**src/rtl/sync_fifo_pkg.sv**
```systemverilog
// Shared constants and sizing helpers for the sync_fifo_v2 family.
package sync_fifo_pkg;

    // Default almost-empty level, and the distance below DEPTH for almost-full.
    localparam int DEF_AEMPTY_THRESH = 2;
    localparam int DEF_AFULL_MARGIN  = 2;

    // Number of words addressed by a pointer of the given width.
    function automatic int fifo_depth(input int addr_width);
        return 1 << addr_width;
    endfunction

    // Width needed to hold an occupancy of 0..DEPTH inclusive.
    function automatic int count_width(input int addr_width);
        return $clog2((1 << addr_width) + 1);
    endfunction

endpackage

```
**src/rtl/sync_fifo_ram.sv**
```systemverilog
// Simple dual-port storage for sync_fifo_v2: one synchronous write port and
// one read port feeding a reset-able output register. In FWFT mode the read
// side can bypass the array and take the word currently being written.
module sync_fifo_ram
    import sync_fifo_pkg::*;
#(
    parameter int DATA_WIDTH = 8,
    parameter int ADDR_WIDTH = 4,
    parameter int FWFT       = 0
) (
    input  logic                  clk,
    input  logic                  rst_n,
    input  logic                  wr_en,
    input  logic [ADDR_WIDTH-1:0] wr_addr,
    input  logic [DATA_WIDTH-1:0] wr_data,
    input  logic                  rd_en,
    input  logic [ADDR_WIDTH-1:0] rd_addr,
    input  logic                  bypass,
    output logic [DATA_WIDTH-1:0] rd_data
);

    localparam int DEPTH = fifo_depth(ADDR_WIDTH);

    // The array itself is never reset; only the output register is.
    logic [DATA_WIDTH-1:0] mem [DEPTH];
    logic [DATA_WIDTH-1:0] rd_word;
    logic [DATA_WIDTH-1:0] rd_q;

    // Synchronous write port.
    always_ff @(posedge clk) begin
        if (wr_en) begin
            mem[wr_addr] <= wr_data;
        end
    end

    // Asynchronous array read; the bypass only exists in FWFT mode, where a
    // word written into an otherwise-empty head slot must appear next cycle.
    always_comb begin
        rd_word = mem[rd_addr];
        if ((FWFT != 0) && bypass) begin
            rd_word = wr_data;
        end
    end

    // Output register: loaded only when the read side asks for a new word.
    always_ff @(posedge clk or negedge rst_n) begin
        if (!rst_n) begin
            rd_q <= '0;
        end else if (rd_en) begin
            rd_q <= rd_word;
        end
    end

    assign rd_data = rd_q;

endmodule

```
**src/rtl/sync_fifo_v2.sv**
```systemverilog
// Single-clock FIFO with occupancy count, almost-full/almost-empty levels,
// overflow/underflow pulses and an optional first-word-fall-through read mode.
//
// Request semantics: wr_en offers din and is taken in a cycle where the FIFO
// is not full or a read is taken in that same cycle; rd_en is taken whenever
// the FIFO is not empty (a same-cycle write into an empty FIFO never makes a
// read legal). A request that is not taken leaves all state untouched and
// raises overflow/underflow for exactly the following cycle.
module sync_fifo_v2
    import sync_fifo_pkg::*;
#(
    parameter int DATA_WIDTH    = 8,
    parameter int ADDR_WIDTH    = 4,
    parameter int FWFT          = 0,
    parameter int AFULL_THRESH  = fifo_depth(ADDR_WIDTH) - DEF_AFULL_MARGIN,
    parameter int AEMPTY_THRESH = DEF_AEMPTY_THRESH
) (
    input  logic                  clk,
    input  logic                  rst_n,
    input  logic [DATA_WIDTH-1:0] din,
    input  logic                  wr_en,
    input  logic                  rd_en,
    output logic [DATA_WIDTH-1:0] dout,
    output logic                  valid,
    output logic                  full,
    output logic                  empty,
    output logic                  almost_full,
    output logic                  almost_empty,
    output logic [ADDR_WIDTH:0]   count,
    output logic                  overflow,
    output logic                  underflow
);

    localparam int DEPTH = fifo_depth(ADDR_WIDTH);
    localparam int CW    = ADDR_WIDTH + 1;

    localparam logic [CW-1:0]         DEPTH_C    = CW'(DEPTH);
    localparam logic [CW-1:0]         AFULL_C    = CW'(AFULL_THRESH);
    localparam logic [CW-1:0]         AEMPTY_C   = CW'(AEMPTY_THRESH);
    localparam logic [CW-1:0]         CNT_ONE    = CW'(1);
    localparam logic [ADDR_WIDTH-1:0] PTR_ONE    = ADDR_WIDTH'(1);

    logic [ADDR_WIDTH-1:0] wr_ptr;
    logic [ADDR_WIDTH-1:0] rd_ptr;
    logic [CW-1:0]         count_q;
    logic [CW-1:0]         count_next;
    logic                  wr_acc;
    logic                  rd_acc;
    logic                  valid_q;
    logic                  overflow_q;
    logic                  underflow_q;

    logic [ADDR_WIDTH-1:0] ram_rd_addr;
    logic                  ram_rd_en;
    logic                  ram_bypass;
    logic [DATA_WIDTH-1:0] ram_rd_data;

    // Status flags are pure decodes of the registered count.
    always_comb begin
        full         = (count_q == DEPTH_C);
        empty        = (count_q == '0);
        almost_full  = (count_q >= AFULL_C);
        almost_empty = (count_q <= AEMPTY_C);
    end

    // Acceptance: a read needs data already stored; a write needs a free slot
    // or a slot being freed by a read in the same cycle.
    always_comb begin
        rd_acc = rd_en && !empty;
        wr_acc = wr_en && (!full || rd_acc);
    end

    // Next occupancy: simultaneous read and write cancel out.
    always_comb begin
        count_next = count_q;
        case ({wr_acc, rd_acc})
            2'b10:   count_next = count_q + CNT_ONE;
            2'b01:   count_next = count_q - CNT_ONE;
            default: count_next = count_q;
        endcase
    end

    // Read-side control of the memory output register. In standard mode it
    // fetches the head on each accepted read. In FWFT mode it always tracks
    // what the head will be after this edge: the next stored word after a
    // pop, din when that word is being written this cycle, and it holds its
    // old value once the FIFO goes empty.
    always_comb begin
        ram_rd_addr = rd_ptr;
        ram_rd_en   = rd_acc;
        ram_bypass  = 1'b0;
        if (FWFT != 0) begin
            ram_rd_addr = rd_acc ? (rd_ptr + PTR_ONE) : rd_ptr;
            ram_bypass  = wr_acc && ((count_q == '0) || ((count_q == CNT_ONE) && rd_acc));
            ram_rd_en   = (count_next != '0);
        end
    end

    // Pointers and count; pointers wrap naturally modulo DEPTH.
    always_ff @(posedge clk or negedge rst_n) begin
        if (!rst_n) begin
            wr_ptr  <= '0;
            rd_ptr  <= '0;
            count_q <= '0;
        end else begin
            if (wr_acc) begin
                wr_ptr <= wr_ptr + PTR_ONE;
            end
            if (rd_acc) begin
                rd_ptr <= rd_ptr + PTR_ONE;
            end
            count_q <= count_next;
        end
    end

    // Registered one-cycle indications: read completion and rejected requests.
    always_ff @(posedge clk or negedge rst_n) begin
        if (!rst_n) begin
            valid_q     <= 1'b0;
            overflow_q  <= 1'b0;
            underflow_q <= 1'b0;
        end else begin
            valid_q     <= rd_acc;
            overflow_q  <= wr_en && !wr_acc;
            underflow_q <= rd_en && !rd_acc;
        end
    end

    sync_fifo_ram #(
        .DATA_WIDTH (DATA_WIDTH),
        .ADDR_WIDTH (ADDR_WIDTH),
        .FWFT       (FWFT)
    ) u_ram (
        .clk     (clk),
        .rst_n   (rst_n),
        .wr_en   (wr_acc),
        .wr_addr (wr_ptr),
        .wr_data (din),
        .rd_en   (ram_rd_en),
        .rd_addr (ram_rd_addr),
        .bypass  (ram_bypass),
        .rd_data (ram_rd_data)
    );

    assign dout      = ram_rd_data;
    assign valid     = (FWFT != 0) ? !empty : valid_q;
    assign count     = count_q;
    assign overflow  = overflow_q;
    assign underflow = underflow_q;

endmodule

```
**config.mk**
```make
export PLATFORM = asap7
export DESIGN_NAME = sync_fifo_v2
export DESIGN_NICKNAME = d
export VERILOG_FILES = /design/src/rtl/sync_fifo_pkg.sv /design/src/rtl/sync_fifo_ram.sv /design/src/rtl/sync_fifo_v2.sv
export SDC_FILE = /design/constraint.sdc
export NUM_CORES = 1
export LEC_CHECK = 0
export ABC_AREA = 1
export BUFFER_PORTS_ARGS = -buffer_cell BUFx2_ASAP7_75t_R
export CORE_MARGIN = 0.75
export CORE_UTILIZATION = 65
export CORNER = WC
export CTS_BUF_LIST = BUFx4_ASAP7_75t_R BUFx8_ASAP7_75t_R
export DETAILED_ROUTE_END_ITERATION = 7
export PLACE_DENSITY_LB_ADDON = 0.12
export SETUP_SLACK_MARGIN = 5.0
export SLEW_MARGIN = 40
export SYNTH_ARGS = -nofsm -noshare
export SYNTH_HDL_FRONTEND = slang
export SYNTH_SLANG_ARGS = --single-unit
```
**constraint.sdc**
```tcl
# times in ps, capacitances in fF
create_clock -name clk -period 1860 [get_ports clk]
set_clock_uncertainty 20 [all_clocks]
set_input_delay 372 -clock clk [delete_from_list [all_inputs] [get_ports clk]]
set_output_delay 372 -clock clk [all_outputs]
set_load 0.5 [all_outputs]
```
==> summary.md, run 1 <==
| Metric | Value |
|---|---|
| Detailed-route DRC error count | `0` |
| TritonRoute pass-1 iters | `4` |
| Die Ht | `14.6 um` |
| Slew @ Worst Pin | `184 ps` |
| H-tree levels | `4` |
| Post-synthesis cell type count | `27` |
| Synth Warn # | `1` |
| ANT nets after route | `0` |
| CTS max path bufs | `2` |
| Largest net degree at the start of global routing | `58` |
| Pwr dens | `3450 mW/mm^2` |
| Hold Crit Depth | `1` |
| Hold buffer count at CTS | `0` |
| Most used cell along the critical path | `INVx1` |
| Die ar. | `212 um^2` |
| Largest family of logic cells by synthesized area | `compound AO/OA/AOI/OAI gates` |
| Async set-reset flop share out of synthesis | `15.8%` |
| Crit-path cells | `BUFx2 -> OAI21x1 -> BUFx2 -> INVx1 -> NAND2x1 -> INVx1 -> FAx1 -> INVx1 -> FAx1 -> XOR2x2 -> AND3x1 -> NOR2x1 -> OAI21x1` |
| M2 WL | `732 um` |
| Post-synthesis simple-gate area fraction | `20.5%` |
| Hold Startpoint | `u_ram.mem[14][1]$_DFFE_PP_` |
| Crit path DAT | `917 ps` |
| VDD IR max | `1060 uV` |
| XOR/XNOR Fraction of Synth Area | `1.16%` |
| Clock buffer count from CTS | `17` |
| # IOs | `32` |
| CTS tree | `done` |
| Starting Density | `65.7%` |
| Synth top area share | `33.7%` |
| Die X | `14.6 um` |
| Final GP Congestion | `0.566` |
| GRT overflow | `0` |
| Setup violators final | `0` |
| Post-synthesis compound-gate area fraction | `28.6%` |
| CORE AREA | `169 um^2` |
| Skew-Pair Late Insertion Delay | `117 ps` |
| Vias in the first global route | `6529` |
| Post-synthesis cell area | `111 um^2` |
| DR iter-0 viols | `126` |
| Synth cell count leaders | `136 x NAND2x1, 128 x DFFHQNx1, 124 x OAI21x1` |
| CP peak stage delay | `98 ps` |
| Crit-path max FO | `23` |
| Top FF cell, synth | `DFFHQNx1` |
| Worst flop-to-flop path startpoint | `count[3]$_DFFE_PN0P_` |
| Leak pwr | `1260 nW` |
| Fill cells | `902` |
| PnR Total Power | `0.408 mW` |
| Area Overhead vs Synth | `6.65%` |
| FMAX | `1160 MHz` |
| Reg2reg setup slack | `1088 ps` |
| Hold path endpoint | `u_ram.mem[14][1]$_DFFE_PP_` |
| Count leader, synth | `NAND2x1` |
| Dpl hpwl | `1410 um` |
| Reg clk slew, reported paths | `25 ps` |
| Period utilisation layout | `46.4%` |
| Cells after synthesis | `802` |
| Setup tns final | `0 ps` |
| Post-cts resize count | `0` |
| M3 Routed Length | `1030 um` |
| Reg-to-Reg End | `count[3]$_DFFE_PN0P_` |
| WL/cell | `2.04 um` |
| RSZ-0062 raised after global routing | `no` |
| Antenna diodes | `0` |
| Mean Syn Cell Area | `0.138 um^2` |
| Worst hold path type | `register to register` |
| Synthesized flop and latch total | `152` |
| First-pass GRT wire length | `3230 um` |
| Outcome | `complete, no violations` |
| Via count | `6899` |
| Row count | `48` |
| M4 wire length | `157 um` |
| Hold Vio Cnt, Final | `0` |
| Port bufs | `31` |
| Critical setup path kind | `primary input to register` |
| Final net count | `865` |
| Ranking of synthesized cells by area | `DFFHQNx1 34%, OAI21x1 13%, NAND2x1 11%` |
| CTS root buf | `BUFx4` |
| Adder-cell share of the synthesized area | `0.368%` |
| Crit path launch type | `primary input` |
| Final Max Tran Viols | `0` |
| Share of layout cells above drive strength 1 | `22.5%` |
| Seq/Total Area, Yosys | `41.9%` |
| Crit path capture type | `register` |
| Slowest cell on crit path | `BUFx2` |
| R2R depth | `13` |
| Clk sinks | `152` |
| GRT Resource Usage Total | `12.1%` |
| Postcts setup bufs | `0` |
| Final core utilization | `70.1%` |
| Area leader, netlist | `DFFHQNx1` |
| Max Cap Violations | `0` |
| CP startpoint | `rd_en` |
| Tmin final | `864 ps` |
| Vias/cell | `7.19` |
| WP data required | `1913 ps` |
| Worst slew margin | `42.6%` |
| Routed WL | `1960 um` |
==> worst max path at each step <==
| stage | endpoint | slack [ps] | cells after the start |
|---|---|---|---|
| global route | count[3]$_DFFE_PN0P_ | 980 | 13 |
| global placement | count[3]$_DFFE_PN0P_ | 904 | 13 |
| floorplan | count[3]$_DFFE_PN0P_ | 1062 | 11 |
| finish | count[3]$_DFFE_PN0P_ | 996 | 13 |
| detailed placement | count[3]$_DFFE_PN0P_ | 889 | 13 |
| CTS | count[3]$_DFFE_PN0P_ | 1006 | 13 |
==> cell families (layout without fill, tap and decap cells) <==
group	count (synthesis)	count (layout)
compound gates	286	286
simple gates	241	241
flops	152	152
buf+inv	112	151
xor+xnor	8	8
fa+ha+maj	2	2
other cells	1	24
==> state kept, by name (all words and copies together), names as in the netlist <==
signal         cells
count              5
overflow           1
ram_rd_addr        4
u_ram.mem        128
u_ram.rd_data      8
underflow          1
valid              1
wr_ptr             4
==> per-stage QoR <==
step	worst slack, ps	std cells	instance area, um^2	hold slack (ps)
floorplan	1062	825	112	52.5
detailed placement	889	928	114	55.5
CTS	1006	960	118	55.6
global route	980	960	118	58.7
global placement	904	901	112	55.2
finish	996	960	118	54.8
==> placed cells by master (no fill, tap or decap), types with 2 or more instances in the layout <==
cell           n
INVx4          3
BUFx3         27
NOR2x1        59
DFFHQNx1     128
XOR2x2         8
AND2x2        11
NAND3x1        9
DFFASRHQNx1   24
TIEHIx1       24
BUFx4          3
INVx2          3
AND3x1         3
AOI221x1       8
BUFx2         37
NAND2x2        9
OR3x1          8
NAND2x1      136
NOR2x2         4
INVx3          8
BUFx8         16
FAx1           2
OA21x2        61
AOI21x1       43
OAI21x1      124
AO21x1        50
INVx1         51
==> where the power goes <==
part	internal [mW]	total, mW	switching, mW
logic	0.0801	0.171	0.0903
clock network	0.0273	0.0554	0.0281
registers	0.148	0.182	0.0330
total	0.256	0.408	0.151
==> critical path, delay by kind of cell <==
kind,cells,cell delay (ps)
AND/OR/NAND/NOR,3,110
adder cells (fa/ha/maj),2,84
AO/OA/AOI/OAI,2,27
XOR/XNOR,1,48
buffers and inverters,5,269
==> area by class of cell <==
| cell class | instances | area, um^2 | area share (%) |
|---|---|---|---|
| clock inverters | 13 | 0.991 | 0.839 |
| clock buffers | 19 | 3.11 | 2.63 |
| flip-flops and latches | 152 | 46.4 | 39.3 |
| inverters | 53 | 2.36 | 2.00 |
| repair buffers | 66 | 5.32 | 4.50 |
| well taps | 96 | 2.80 | 2.37 |
| tie cells | 24 | 1.05 | 0.888 |
| multi-input cells | 537 | 56.2 | 47.5 |
==> metal layers <==
metal	global-route usage, %	share of wire, %	up-vias
M6	0	0	0
M5	3.13	1.9	0
M7	0	0	-
M3	25.4	53	322
M2	27.8	37	3840
M4	2.13	8.0	40
M1	-	-	2697
No activity file was read; power rests on OpenSTA's default activity.
==> run 2, diff against run 1 <==
--- a/config.mk
+++ b/config.mk
@@ -8,7 +8,7 @@
 export ABC_AREA = 1
 export BUFFER_PORTS_ARGS = -buffer_cell BUFx2_ASAP7_75t_R
 export CORE_MARGIN = 0.75
-export CORE_UTILIZATION = 65
+export CORE_UTILIZATION = 63
 export CORNER = WC
 export CTS_BUF_LIST = BUFx4_ASAP7_75t_R BUFx8_ASAP7_75t_R
 export DETAILED_ROUTE_END_ITERATION = 7
==> constraint.sdc (replaced) <==
# times in ps, capacitances in fF
create_clock -name clk -period 895 [get_ports clk]
set_clock_uncertainty 20 [all_clocks]
set_input_delay 179 -clock clk [delete_from_list [all_inputs] [get_ports clk]]
set_output_delay 179 -clock clk [all_outputs]
set_load 0.5 [all_outputs]
==> run 2 against run 1 <==
Against the previous run: design area is 0.63% higher; die area rose by 2.8%; critical endpoint is now u_ram.mem[2][4]$_DFFE_PP_; worst hold slack improved by 0.46 ps.
==> summary.md, run 2 (same netlist as run 1, synthesis figures left out) <==
| Metric | Value |
|---|---|
| Outcome | `complete, no violations` |
| Area post-placement | `114 um^2` |
| RSZ-0062 raised after global routing | `no` |
| Critical setup path kind | `register to register` |
| Routed WL | `1980 um` |
| Antenna diodes | `0` |
| CORE AREA | `171 um^2` |
| Slew @ Worst Pin | `187 ps` |
| Fill cells | `907` |
| First-pass GRT wire length | `3210 um` |
| Reg clk slew, reported paths | `27 ps` |
| Share of layout cells above drive strength 1 | `22.7%` |
| Pre-CTS WS | `212 ps` |
| Worst hold path type | `register to register` |
| Hold_ws | `55.3 ps` |
| Cell Count, Final, Fillers Out | `963` |
| Die Ht | `14.8 um` |
| Top reg by flops | `u_ram.mem` |
| FMAX | `1470 MHz` |
| Period utilisation layout | `76.2%` |
| Largest net degree at the start of global routing | `52` |
| Postcts setup bufs | `0` |
| Final net count | `868` |
| Max Cap Violations | `0` |
| Worst slew margin | `41.7%` |
| Final Max Tran Viols | `0` |
| GRT overflow | `0` |
| Commonest cells after routing, fill and taps aside | `136 x NAND2x1, 128 x DFFHQNx1, 124 x OAI21x1` |
| WL/cell | `2.06 um` |
| # IOs | `32` |
| Post-cts resize count | `0` |
| Final GP Congestion | `0.587` |
| Final Cell Area | `119 um^2` |
| VDD IR max | `1840 uV` |
| CTS tree | `done` |
| Setup ws final | `213 ps` |
| Detailed-route DRC error count | `0` |
| Pwr dens | `7200 mW/mm^2` |
| Tmin final | `682 ps` |
| Clk sinks | `152` |
| Crit path launch type | `register` |
| Area Overhead vs Synth | `7.33%` |
| PnR Total Power | `0.856 mW` |
| Starting Density | `64.7%` |
| Vias in the first global route | `6523` |
| Crit-path max FO | `9` |
| Most common cell after layout, fill and taps aside | `NAND2x1` |
| CTS max path bufs | `2` |
| Dpl hpwl | `1430 um` |
| Final core utilization | `69.4%` |
| ANT nets after route | `0` |
| TritonRoute pass-1 iters | `3` |
| Row count | `48` |
| Via count | `6934` |
| Die ar. | `218 um^2` |
| Max reg flops | `128` |
| WP data required | `964 ps` |
| Setup tns final | `0 ps` |
| DR iter-0 viols | `147` |
| Setup violators final | `0` |
| Placed insts | `929` |
| Hold Vio Cnt, Final | `0` |
| Port bufs | `31` |
| Leak pwr | `1280 nW` |
| Vias/cell | `7.20` |
| CTS root buf | `BUFx4` |
| Clock buffer count from CTS | `17` |
| H-tree levels | `4` |
| Crit path capture type | `register` |
| Crit path DAT | `751 ps` |
| GRT Resource Usage Total | `11.9%` |
| Hold buffer count at CTS | `0` |
| Skew-Pair Late Insertion Delay | `117 ps` |
| Die X | `14.8 um` |
-- run 2: cell count changes in the layout (fill, tap and decap cells not counted) --
cell,change
INVx4,-2
INVx2,-1
BUFx5,-1
INVx5,+2
BUFx4,+1
BUFx3,+1
BUFx8,+1
BUFx12f,+2
-- run 2: metal layers --
layer	vias up	GRT usage, %	wire, um
M4	30	2.93	183
M7	-	0	0
M3	310	24.7	1010
M5	0	2.24	27
M2	3891	28.2	759
M1	2703	-	-
M6	0	0	0
-- run 2: path summary, 6_finish.rpt --
kind	cells after the start	from	end	slack [ps]
max in group asynchronous	1	rst_n	ram_rd_addr[1]$_DFFE_PN0P_	740
min reg2reg	1	u_ram.mem[14][0]$_DFFE_PP_	u_ram.mem[14][0]$_DFFE_PP_	55
min	1	u_ram.mem[14][0]$_DFFE_PP_	u_ram.mem[14][0]$_DFFE_PP_	55
max	11	count[3]$_DFFE_PN0P_	u_ram.mem[2][4]$_DFFE_PP_	213
min in group asynchronous	1	rst_n	count[1]$_DFFE_PN0P_	69
max reg2reg	11	count[3]$_DFFE_PN0P_	u_ram.mem[2][4]$_DFFE_PP_	213
-- run 2: layout make-up --
cell class,instances,area [um^2],share of cell area (%)
clock buffers,20,3.28,2.76
clock inverters,12,0.948,0.797
inverters,53,2.38,2.00
multi-input cells,537,56.2,47.2
flip-flops and latches,152,46.4,39.0
well taps,96,2.80,2.35
tie cells,24,1.05,0.882
repair buffers,69,5.92,4.98
-- run 2: report_power, final --
| group | switching (mW) | internal [mW] |
|---|---|---|
| logic | 0.186 | 0.170 |
| registers | 0.0725 | 0.308 |
| clock network | 0.0591 | 0.0596 |
| total | 0.318 | 0.537 |
-- run 2: worst max-delay path, stage by stage (launching register included) --
cell and delay (ps):
DFFASRHQNx1 139, NAND2x2 48, NOR3x2 33, AOI21x1 71, BUFx2 83, NAND2x2 38
NOR2x1 51, BUFx3 53, BUFx3 40, BUFx3 37, NAND2x1 18, OAI21x1 17
==> run 3, diff against run 2 <==
--- a/config.mk
+++ b/config.mk
@@ -8,7 +8,7 @@
 export ABC_AREA = 1
 export BUFFER_PORTS_ARGS = -buffer_cell BUFx2_ASAP7_75t_R
 export CORE_MARGIN = 0.75
-export CORE_UTILIZATION = 63
+export CORE_UTILIZATION = 57
 export CORNER = WC
 export CTS_BUF_LIST = BUFx4_ASAP7_75t_R BUFx8_ASAP7_75t_R
 export DETAILED_ROUTE_END_ITERATION = 7
==> constraint.sdc (replaced) <==
# times in ps, capacitances in fF
create_clock -name clk -period 590 [get_ports clk]
set_clock_uncertainty 20 [all_clocks]
set_input_delay 118 -clock clk [delete_from_list [all_inputs] [get_ports clk]]
set_output_delay 118 -clock clk [all_outputs]
set_load 0.5 [all_outputs]
==> run 3 against run 2 <==
Against the previous run: total power up 53%; highest routed layer unchanged; cell count up 1.2%; worst setup slack worse by 190 ps.
==> summary.md, run 3 (same netlist as run 1, synthesis figures left out) <==
| Metric | Value |
|---|---|
| Outcome | `complete, no violations` |
| Reg clk slew, reported paths | `27 ps` |
| Largest net degree at the start of global routing | `38` |
| Clock buffer count from CTS | `17` |
| CORE AREA | `192 um^2` |
| Die ar. | `239 um^2` |
| Dpl hpwl | `1490 um` |
| CP peak stage delay | `105 ps` |
| Share of layout cells above drive strength 1 | `23.5%` |
| Flop pwr share | `43.2%` |
| Psw | `0.490 mW` |
| Comb power frac | `42.7%` |
| Detailed-route DRC error count | `0` |
| Tmin final | `563 ps` |
| GRT Resource Usage Total | `11.1%` |
| R2R depth | `12` |
| Leak pwr | `1250 nW` |
| Area Overhead vs Synth | `8.19%` |
| Die Ht | `15.4 um` |
| CTS tree | `done` |
| Clk sinks | `152` |
| Final GP Congestion | `0.595` |
| Period utilisation layout | `95.5%` |
| H-tree levels | `4` |
| GRT overflow | `0` |
| Crit. path cell count | `12` |
| Pwr dens | `10900 mW/mm^2` |
| ANT nets after route | `0` |
| Delay-heaviest family, CP | `simple AND/OR/NAND/NOR gates` |
| Crit path capture type | `register` |
| Vias/cell | `7.11` |
| DR iter-0 viols | `102` |
| Crit path DAT | `626 ps` |
| Hold Vio Cnt, Final | `0` |
| Crit-path cells | `NAND3x1 -> OAI21x1 -> INVx2 -> NAND2x1 -> INVx2 -> FAx1 -> INVx1 -> FAx1 -> XOR2x2 -> AND3x1 -> NOR2x1 -> OAI21x1` |
| FMAX | `1770 MHz` |
| Slew @ Worst Pin | `164 ps` |
| Max reg flops | `128` |
| Top reg by flops | `u_ram.mem` |
| GR Layer Usage M3 | `23.0%` |
| Starting Density | `57.8%` |
| Most common cell after layout, fill and taps aside | `NAND2x1` |
| Crit-path max FO | `3` |
| VDD IR max | `3230 uV` |
| Die X | `15.4 um` |
| Routed WL | `2110 um` |
| Final Max Tran Viols | `0` |
| Commonest cells after routing, fill and taps aside | `136 x NAND2x1, 128 x DFFHQNx1, 124 x OAI21x1` |
| # IOs | `32` |
| GRT busiest layer | `M2` |
| Antenna diodes | `0` |
| Crit path launch type | `register` |
| P_int | `0.819 mW` |
| Final net count | `874` |
| WP data required | `653 ps` |
| Slowest cell on crit path | `DFFASRHQNx1` |
| GR Util M2 | `25.7%` |
| Setup violators final | `0` |
| Row count | `51` |
| Switching share of power | `37.4%` |
| Hold Crit Depth | `2` |
| Via count | `6929` |
| WL/cell | `2.16 um` |
| RSZ-0062 raised after global routing | `no` |
| Worst slew margin | `48.7%` |
| Buf+Inv Stages, Crit Path | `3` |
| Vias in the first global route | `6550` |
| Critical setup path kind | `register to register` |
| Port bufs | `31` |
| Skew-Pair Late Insertion Delay | `118 ps` |
| GRT M4 Usage | `2.32%` |
| Worst hold path type | `primary input to register` |
| First-pass GRT wire length | `3340 um` |
| Clock power frac | `14.1%` |
| Final core utilization | `62.5%` |
| Setup tns final | `0 ps` |
| TritonRoute pass-1 iters | `7` |
| Max Cap Violations | `0` |
| CTS root buf | `BUFx4` |
| CTS max path bufs | `2` |
## run 3: cell types whose count changed in the layout (fill, tap and decap cells not counted), sizes merged
cell and delta:
BUF +5, CKINVDC +1
## run 3: final cells by class
cell class | instances | area (um^2)
fillers | 1010 | 71.9
inverters | 53 | 2.39
flip-flops and latches | 152 | 46.4
multi-input cells | 537 | 56.2
well taps | 102 | 2.97
tie cells | 24 | 1.05
repair buffers | 75 | 6.40
clock inverters | 13 | 1.41
clock buffers | 19 | 3.11
## run 3: metal layers
layer / up-vias / wire length, um
M7: - / 0
M6: 0 / 0
M5: 0 / 43
M4: 40 / 176
M3: 334 / 1090
M2: 3840 / 799
M1: 2715 / -
## run 3: power groups by stage
stage,registers [mW],clock network (mW),logic [mW]
after detailed placement,0.575,0,0.555
after global placement,0.575,0,0.536
after global routing,0.574,0.193,0.589
final,0.566,0.184,0.560
after floorplan,0.561,0,0.485
after CTS,0.566,0.186,0.557
## run 3: repair_timing
item / CTS / global route
endpoints found under the setup margin: 0 / 8
hold buffers: 0 / 2
gates resized for setup: 0 / 0
hold endpoints to repair: 0 / 23
setup buffers: 0 / 8
## run 3: worst paths after layout
kind,from,to,slack (ps)
worst max-delay path,count[2]$_DFFE_PN0P_,count[3]$_DFFE_PN0P_,27
worst min-delay path,wr_en,overflow$_DFF_PN0_,12
worst max register to register,count[2]$_DFFE_PN0P_,count[3]$_DFFE_PN0P_,27
worst min register to register,u_ram.mem[9][5]$_DFFE_PP_,u_ram.mem[9][5]$_DFFE_PP_,56
max in group asynchronous,rst_n,ram_rd_addr[3]$_DFFE_PN0P_,493
min in group asynchronous,rst_n,count[4]$_DFFE_PN0P_,23
## run 3: stage by stage
step / instance area [um^2] / instances / power (mW) / worst slack, ps / hold slack [ps]
floorplan: 112 / 825 / 1.05 / 8.41 / 52.5
global placement: 113 / 925 / 1.11 / 35.6 / 55.4
detailed placement: 114 / 929 / 1.13 / 17.1 / 56.0
CTS: 119 / 961 / 1.31 / 15.8 / 8.73
global route: 120 / 975 / 1.36 / 6.25 / 4.02
finish: 120 / 975 / 1.31 / 26.6 / 11.9
## run 3: worst reg2reg max path, stage by stage, from the launching register on
cell and delay [ps]:
DFFASRHQNx1 105, NAND3x1 48, OAI21x1 29, INVx2 23, NAND2x1 29, INVx2 30
FAx1 31, INVx1 40, FAx1 39, XOR2x2 62, AND3x1 41, NOR2x1 20
OAI21x1 13
